**src/rtl/pc_controller_if.sv**
```systemverilog
// Bundle between the fetch-side hazard/branch logic and the PC controller.
// The master drives the requests; the slave (controller) drives PC control.
interface pc_controller_if #(
  parameter int CNT_W = 8
);
  logic [31:0]      PCIn;
  logic             StallReq;
  logic             BranchTaken;
  logic [31:0]      BranchTarget;
  logic             Jump;
  logic [31:0]      JumpTarget;
  logic             Halt;
  logic [31:0]      NextPC;
  logic             PCEn;
  logic             IFIDWrite;
  logic             IFIDFlush;
  logic             Halted;
  logic             AlignErr;
  logic [CNT_W-1:0] StallCount;

  modport master (
    output PCIn, StallReq, BranchTaken, BranchTarget,
    output Jump, JumpTarget, Halt,
    input  NextPC, PCEn, IFIDWrite, IFIDFlush,
    input  Halted, AlignErr, StallCount
  );

  modport slave (
    input  PCIn, StallReq, BranchTaken, BranchTarget,
    input  Jump, JumpTarget, Halt,
    output NextPC, PCEn, IFIDWrite, IFIDFlush,
    output Halted, AlignErr, StallCount
  );
endinterface

```
**src/rtl/pc_controller.sv**
```systemverilog
// Next-PC selection and IF/ID control: sequential fetch, stalls,
// branch/jump redirects with squash, halt, plus stall and alignment stats.
module pc_controller #(
  parameter logic [31:0] RESET_VECTOR = 32'h00000000,
  parameter int          CNT_W        = 8
) (
  input logic           Clk,
  input logic           Reset,
  pc_controller_if.slave bus
);

  typedef enum logic [2:0] {
    INIT  = 3'd0,
    RUN   = 3'd1,
    STALL = 3'd2,
    FLUSH = 3'd3,
    HALT  = 3'd4
  } state_t;

  state_t           state;
  state_t           nxt;
  logic [31:0]      npc;
  logic [31:0]      pc_seq;
  logic [31:0]      tgt;
  logic             pcen;
  logic             wr;
  logic             fl;
  logic             redir;
  logic             aerr;
  logic [CNT_W-1:0] cnt;

  assign pc_seq = bus.PCIn + 32'd4;

  always_ff @(posedge Clk or posedge Reset) begin
    if (Reset) state <= INIT;
    else       state <= nxt;
  end

  always_comb begin
    nxt   = state;
    npc   = pc_seq;
    pcen  = 1'b1;
    wr    = 1'b1;
    fl    = 1'b0;
    redir = 1'b0;
    tgt   = 32'd0;
    unique case (state)
      INIT: begin
        npc = RESET_VECTOR;
        wr  = 1'b0;
        fl  = 1'b1;
        nxt = RUN;
      end
      RUN, STALL: begin
        if (bus.Halt) begin
          npc  = bus.PCIn;
          pcen = 1'b0;
          wr   = 1'b0;
          fl   = 1'b1;
          nxt  = HALT;
        end else if (bus.BranchTaken) begin
          redir = 1'b1;
          tgt   = bus.BranchTarget;
          fl    = 1'b1;
          nxt   = FLUSH;
        end else if (bus.Jump && state == RUN) begin
          redir = 1'b1;
          tgt   = bus.JumpTarget;
          fl    = 1'b1;
          nxt   = RUN;
        end else if (bus.StallReq) begin
          npc  = bus.PCIn;
          pcen = 1'b0;
          wr   = 1'b0;
          nxt  = STALL;
        end else begin
          nxt = RUN;
        end
        if (redir) npc = {tgt[31:2], 2'b00};
      end
      // Second wrong-path slot after a branch; requests are not honoured here.
      FLUSH: begin
        fl  = 1'b1;
        nxt = RUN;
      end
      HALT: begin
        npc  = bus.PCIn;
        pcen = 1'b0;
        wr   = 1'b0;
        fl   = 1'b1;
        nxt  = HALT;
      end
      default: begin
        npc = RESET_VECTOR;
        wr  = 1'b0;
        fl  = 1'b1;
        nxt = INIT;
      end
    endcase
  end

  always_ff @(posedge Clk or posedge Reset) begin
    if (Reset) begin
      aerr <= 1'b0;
      cnt  <= '0;
    end else begin
      if (redir && tgt[1:0] != 2'b00) aerr <= 1'b1;
      if ((state == RUN || state == STALL) && !pcen && cnt != '1)
        cnt <= cnt + 1'b1;
    end
  end

  assign bus.NextPC     = npc;
  assign bus.PCEn       = pcen;
  assign bus.IFIDWrite  = wr;
  assign bus.IFIDFlush  = fl;
  assign bus.Halted     = (state == HALT);
  assign bus.AlignErr   = aerr;
  assign bus.StallCount = cnt;

endmodule

```
**src/flat_wrapper.sv**
```systemverilog
// flat-port wrapper written by rule: the top's interface ports become plain ports
module pc_controller_flat 
#(
  parameter logic [31:0] RESET_VECTOR = 32'h00000000,
  parameter int          CNT_W        = 8
)
  (Clk, Reset, bus_PCIn, bus_StallReq, bus_BranchTaken, bus_BranchTarget, bus_Jump, bus_JumpTarget, bus_Halt, bus_NextPC, bus_PCEn, bus_IFIDWrite, bus_IFIDFlush, bus_Halted, bus_AlignErr, bus_StallCount);
  pc_controller_if #(.CNT_W(CNT_W)) bus_i ();
  input logic Clk;
  input logic Reset;
  input wire logic [$bits(bus_i.PCIn)-1:0] bus_PCIn;
  input wire logic [$bits(bus_i.StallReq)-1:0] bus_StallReq;
  input wire logic [$bits(bus_i.BranchTaken)-1:0] bus_BranchTaken;
  input wire logic [$bits(bus_i.BranchTarget)-1:0] bus_BranchTarget;
  input wire logic [$bits(bus_i.Jump)-1:0] bus_Jump;
  input wire logic [$bits(bus_i.JumpTarget)-1:0] bus_JumpTarget;
  input wire logic [$bits(bus_i.Halt)-1:0] bus_Halt;
  output wire logic [$bits(bus_i.NextPC)-1:0] bus_NextPC;
  output wire logic [$bits(bus_i.PCEn)-1:0] bus_PCEn;
  output wire logic [$bits(bus_i.IFIDWrite)-1:0] bus_IFIDWrite;
  output wire logic [$bits(bus_i.IFIDFlush)-1:0] bus_IFIDFlush;
  output wire logic [$bits(bus_i.Halted)-1:0] bus_Halted;
  output wire logic [$bits(bus_i.AlignErr)-1:0] bus_AlignErr;
  output wire logic [$bits(bus_i.StallCount)-1:0] bus_StallCount;
  assign bus_i.PCIn = bus_PCIn;
  assign bus_i.StallReq = bus_StallReq;
  assign bus_i.BranchTaken = bus_BranchTaken;
  assign bus_i.BranchTarget = bus_BranchTarget;
  assign bus_i.Jump = bus_Jump;
  assign bus_i.JumpTarget = bus_JumpTarget;
  assign bus_i.Halt = bus_Halt;
  assign bus_NextPC = bus_i.NextPC;
  assign bus_PCEn = bus_i.PCEn;
  assign bus_IFIDWrite = bus_i.IFIDWrite;
  assign bus_IFIDFlush = bus_i.IFIDFlush;
  assign bus_Halted = bus_i.Halted;
  assign bus_AlignErr = bus_i.AlignErr;
  assign bus_StallCount = bus_i.StallCount;
  pc_controller #(.RESET_VECTOR(RESET_VECTOR), .CNT_W(CNT_W)) u_core (.Clk(Clk), .Reset(Reset), .bus(bus_i));
endmodule
```
**config.mk**
```make
export PLATFORM = asap7
export DESIGN_NAME = pc_controller_flat
export DESIGN_NICKNAME = d
export VERILOG_FILES = /design/src/rtl/pc_controller_if.sv /design/src/rtl/pc_controller.sv /design/src/flat_wrapper.sv
export SDC_FILE = /design/constraint.sdc
export NUM_CORES = 1
export LEC_CHECK = 0
export ABC_AREA = 0
export CAP_MARGIN = 20
export CORE_UTILIZATION = 57
export CORNER = BC
export DETAILED_ROUTE_END_ITERATION = 16
export DONT_BUFFER_PORTS = 1
export GPL_TIMING_DRIVEN = 0
export HOLD_SLACK_MARGIN = 12.0
export PLACE_DENSITY = 0.78
export SYNTH_ARGS = -nofsm -noshare
export SYNTH_HDL_FRONTEND = slang
export SYNTH_SLANG_ARGS = --single-unit
```
**constraint.sdc**
```tcl
# times in ps, capacitances in fF
create_clock -name Clk -period 300 [get_ports Clk]
set_clock_uncertainty 15 [all_clocks]
set_input_delay 60 -clock Clk [delete_from_list [all_inputs] [get_ports Clk]]
set_output_delay 60 -clock Clk [all_outputs]
set_load 1 [all_outputs]
```
# ---- Word level (Yosys, flattened, before mapping)
# Cells that the tools add are included.
dict set report word_totals {
  regBits 12
  inputBits 102
  output_inout_bits 45
}
dict set report op_classes {
  n_addsub 2
  n_eq_ne 5
  mux 28
  reduce_logical 10
}
# cell count
set ops {}
lappend ops {{32-bit two-way mux} 8}
lappend ops {{32-bit one-hot mux with 3 select lines} 1}
lappend ops {{32-bit by 3-bit adder with 32-bit output, second input constant} 1}
lappend ops {{1-bit two-way mux} 11}
lappend ops {{3-bit two-way mux} 3}
lappend ops {{3-bit one-hot mux with 3 select lines} 1}
lappend ops {{8-bit by 1-bit adder with 8-bit output, second input constant} 1}
lappend ops {{8-bit != test, second input constant} 1}
lappend ops {{3-bit by 2-bit == test with 1-bit output, second input constant} 2}
lappend ops {{1-bit logical AND} 4}
lappend ops {{2-bit two-way mux} 2}
lappend ops {{1-bit one-hot mux with 2 select lines} 2}
lappend ops {{2-bit OR reduction} 2}
lappend ops {{3-bit by 1-bit == test with 1-bit output, second input constant} 1}
lappend ops {{3-bit == test, second input constant} 1}
lappend ops {{3-bit logical NOT} 1}
lappend ops {{2-bit nonzero test} 1}
lappend ops {{1-bit logical NOT} 1}
lappend ops {{1-bit logical OR} 1}

# ---- Logic depth before layout (Yosys ltp)
dict set report depth {
  word_depth 9
  ltp_mapped 9
  depth_no_buf 6
}

# ---- Least setup slack after synthesis
# OpenSTA, ideal clock, no wires.
dict set report synth_path {
  kind {input to output}
  start {input bus_PCIn[2]}
  end {output bus_NextPC[20]}
  arrival_ps 233.4
  slack_ps -8.4
  cell_stages 8
  n_path_buf 2
  cell_sequence {BUFx6f AND5x2 AND4x1 BUFx6f AND4x2 AND2x4 XNOR2x1 AO221x2}
}
dict set report synth_between {
  elab_chain_len 7
}
# element line
set synth_rtl {}
lappend synth_rtl {{start: declaration} flat_wrapper.sv:11} ;# input wire logic [$bits(bus_i.PCIn)-1:0] bus_PCIn;
lappend synth_rtl {{32-bit by 3-bit adder with 32-bit output *} pc_controller.sv:32} ;# assign pc_seq = bus.PCIn + 32'd4;
lappend synth_rtl {{32-bit two-way mux} pc_controller.sv:71} ;# end else if (bus.StallReq) begin
lappend synth_rtl {{32-bit two-way mux} pc_controller.sv:66} ;# end else if (bus.Jump && state == RUN) begin
lappend synth_rtl {{32-bit two-way mux} pc_controller.sv:61} ;# end else if (bus.BranchTaken) begin
lappend synth_rtl {{32-bit two-way mux} pc_controller.sv:55} ;# if (bus.Halt) begin
lappend synth_rtl {{32-bit two-way mux} pc_controller.sv:79} ;# if (redir) npc = {tgt[31:2], 2'b00};
lappend synth_rtl {{32-bit one-hot mux with 3 select lines *} pc_controller.sv:47} ;# unique case (state)
lappend synth_rtl {{end: declaration} flat_wrapper.sv:18} ;# output wire logic [$bits(bus_i.NextPC)-1:0] bus_NextPC;
# Mark *: on every way between the ends. The rest lies on a longest branch, timed or not.

# ---- Final worst setup path
dict set report layout_path {
  start {register u_core.state[1]}
  end {output bus_NextPC[26]}
}
dict set report layout_between {
  elab_chain_len 8
}
# element line
set layout_rtl {}
lappend layout_rtl {{start: declaration} pc_controller.sv:20} ;# state_t state;
lappend layout_rtl {{start signal: assignment} pc_controller.sv:36} ;# else state <= nxt;
lappend layout_rtl {{3-bit by 1-bit == test with 1-bit output} {pc_controller.sv:47, pc_controller.sv:66}}
lappend layout_rtl {{1-bit logical AND} pc_controller.sv:66}
lappend layout_rtl {{1-bit two-way mux} pc_controller.sv:66}
lappend layout_rtl {{1-bit two-way mux} pc_controller.sv:61}
lappend layout_rtl {{1-bit two-way mux} pc_controller.sv:55}
lappend layout_rtl {{1-bit two-way mux} pc_controller.sv:47}
lappend layout_rtl {{32-bit two-way mux} pc_controller.sv:79}
lappend layout_rtl {{32-bit one-hot mux with 3 select lines *} pc_controller.sv:47}
# Mark *: on every way between the ends. The rest lies on a longest branch, timed or not. The select of a mux whose other input is x is not followed.

==> reports/results.ini <==
[global_routing]
grt_pass1_wl_um = 1840
first_global_vias = 3850
overflow = 0
grt_max_degree = 13
grtUsageTotal = 0.131

[setup_path]
cp-end-kind = output port
start_kind = flip-flop
critPathMaxStageDelay_ps = 40
crit_top_cell = BUFx6f
worst_path_max_delay_cell = DFFASRHQNx1
crit_path_cell_trace = BUFx3 > INVx3 > BUFx6f > OA31x2 > AO21x2 > BUFx6f > BUFx12f > AO32x1 > AO21x1
cp.required_ps = 225
arrival_ps = 227
path_class = reg2out
cp_max_fo = 10

[drt]
dr.pass1.iters = 4
routedWlPerCell_um = 2.61
initialDrtViolationCount = 119
vias = 4125
top_layer = M5
vias_per_cell = 8.67
wl_m4_um = 181
wl_um = 1240
route.m3.wl_um = 584
antenna_left = 0
drt-m2-wl_um = 370
drc_errors = 0

[placed_design]
hpwl_um = 938
port_buffers = 0
place_congestion = 0.597

[floorplanning]
io-pin-count = 147
die-area_sq_um = 106
die_height_um = 10.3
start_util = 0.589
die_w_um = 10.3
coreArea_sq_um = 66.9
fp-row-count = 30

[synth]
synth_top_flop_cell = DFFASRHQNx1
synth-simple-area-share = 0.293
synth_area_sq_um = 39.4
synth-adder-area-share = 0
ys_warn_count = 1
postSynth.asyncResetShare = 1.00
ys_types = 37
synth-seq-cells = 12
postSynthAreaPerCell_sq_um = 0.105
ys_seq_area_frac = 0.115
postSynthCellCount = 374
synth_compound_area_frac = 0.415
synthXorXnorAreaFrac = 0.0532
synth_comb_area_leader = compound AO/OA/AOI/OAI gates

[clocking]
numCtsBuffers = 3
cts-htree-levels = 1
root_buffer = BUFx2
cts_tree = done
clock_sinks = 12
clk_latency_ps = 30
postCtsHoldBufs = 0
clk_pin_slew_ps = 16
cts.path.max_buffers = 2

[outcome]
outcome = finished with violations
violations = setup timing

[finish]
nNetsFinal = 519
syn2layout_area_growth_pct = 18.9
drive_gt1_frac = 0.344
nFillCells = 353
n_antenna_cell = 0

[power_and_ir_drop]
power.density_nw_per_um2 = 18400
power_leakage_nw = 28.8
max-vdd-ir-drop_mv = 4.30

[hold_path]
min_path_type = in2async

[sta]
hold_viol = 0
drv_slew = 0
grt_setup_unrepaired = yes
fin_tns_setup_ps = -11.7
hold_slack_ps = 16.7
setup_viol = 10
fin_crit_ps = 302
slew_headroom = 0.778
worstMarginPinSlew_ps = 71.0
period_share = 1.01
fmax_mhz = 3310
setup_ws_ps = -2.05

[run]
cap_viol_max_count = 0

==> area by class of cell <==
| class | instances | area (sq um) | share of cell area |
|---|---|---|---|
| multi-input combinational | 276 | 31.2 | 0.665 |
| sequential | 12 | 4.55 | 0.0970 |
| buffer | 29 | 3.16 | 0.0675 |
| timing repair buffer | 29 | 2.89 | 0.0616 |
| inverter | 54 | 2.42 | 0.0516 |
| tap | 60 | 1.75 | 0.0373 |
| tie | 12 | 0.525 | 0.0112 |
| clock buffer | 4 | 0.394 | 0.00840 |
==> final timing paths <==
check | startpoint | end | slack (ps) | depth (start not counted)
setup / recovery | u_core.state[1]$_DFF_PP0_ | bus_NextPC[26] | -2 | 9
hold / removal | Reset | u_core.bus.StallCount[2]$_DFFE_PP0P_ | 17 | 1
setup reg to reg | u_core.state[2]$_DFF_PP0_ | u_core.bus.StallCount[2]$_DFFE_PP0P_ | 60 | 8
hold reg to reg | u_core.bus.StallCount[7]$_DFFE_PP0P_ | u_core.bus.StallCount[7]$_DFFE_PP0P_ | 26 | 1
max in group asynchronous | Reset | u_core.state[1]$_DFF_PP0_ | 241 | 1
min in group Clk | u_core.bus.StallCount[7]$_DFFE_PP0P_ | u_core.bus.StallCount[7]$_DFFE_PP0P_ | 26 | 1
==> per-layer routing <==
metal / vias up / GRT usage
M1: 1476 / -
M2: 2107 / 0.262
M3: 445 / 0.265
M4: 97 / 0.0419
M5: 0 / 0.0689
M6: 0 / 0
M7: - / 0
==> per-stage QoR <==
step           cells  setup WS, ps  power [W]  cell area (sq um)  utilization
2_1_floorplan    385         -3.53   0.000640               40.1            -
3_3_place_gp     445         -11.0   0.000701               41.8        0.625
3_5_place_dp     445         -11.7   0.000708               41.8        0.625
4_1_cts          467         -6.79   0.000820               45.0        0.672
5_1_grt          476         -7.90   0.000888               46.9        0.701
6_report         476         -2.05   0.000865               46.9        0.701
==> state kept, by name, indices dropped and copies added (netlist names) <==
register               flops
u_core.state               3
u_core.bus.StallCount      8
u_core.bus.AlignErr        1
==> cell usage after synthesis (all sizes together), types with 5 or more instances <==
library cell	n	area [sq um]
NOR2	5	0.437
AND5	10	1.34
OA211	8	0.933
AO32	9	1.05
AND4	23	2.36
AND2	22	1.98
INV	54	2.36
OR3	12	1.05
AO21	51	4.46
OA21	16	1.63
NAND2	17	1.49
DFFASRHQN	12	4.55
AO221	21	3.08
XNOR2	9	1.46
AND3	24	2.10
AO22	19	2.49
AOI21	7	0.816
BUF	31	2.46
==> critical path: cells and delay by family (launching register included) <==
| kind | cells | cell delay (ps) |
|---|---|---|
| compound gates | 4 | 86 |
| buf+inv | 5 | 67 |
| flops | 1 | 40 |
==> where the power goes <==
group          switching, W  internal [W]  leakage, nW
combinational      0.000328      0.000369         27.1
sequential        0.0000243     0.0000965         1.44
clock             0.0000195     0.0000283        0.283
==> placed cells by master, fill, tap and decap left out, drive strengths merged <==
master and instances:
BUF 62, AOI221 1, AO222 3, NOR2 5, AND2 22, AO21 51
XNOR2 9, OA211 8, OR5 2, OR3 12, OA31 1, AOI22 1
AO32 9, XOR2 4, AOI211 2, OA21 16, AO221 21, AO22 19
NAND2 17, AND3 24, OR2 1, OR4 3, NAND3 1, INV 54
AND5 10, OAI21 4, DFFASRHQN 12, AOI21 7, TIEHI 12, AND4 23
==> cells by family (layout without fill, tap and decap cells) <==
logic type,count (synthesis),in the layout
xor gates and xnor gates,13,13
other,1,12
and+or+nand+nor,120,120
DFF,12,12
AOI/OAI and AO/OA,143,143
buffers and inverters,85,116
==> timing repair <==
action / CTS / global route
cloned: 1 / 2
setup endpoints to repair: 31 / 27
gates resized for setup: 25 / 20
hold endpoints to repair: 0 / 0
setup buffers: 17 / 9
pin swaps: 9 / 20
No activity file was read; power rests on OpenSTA's default activity.
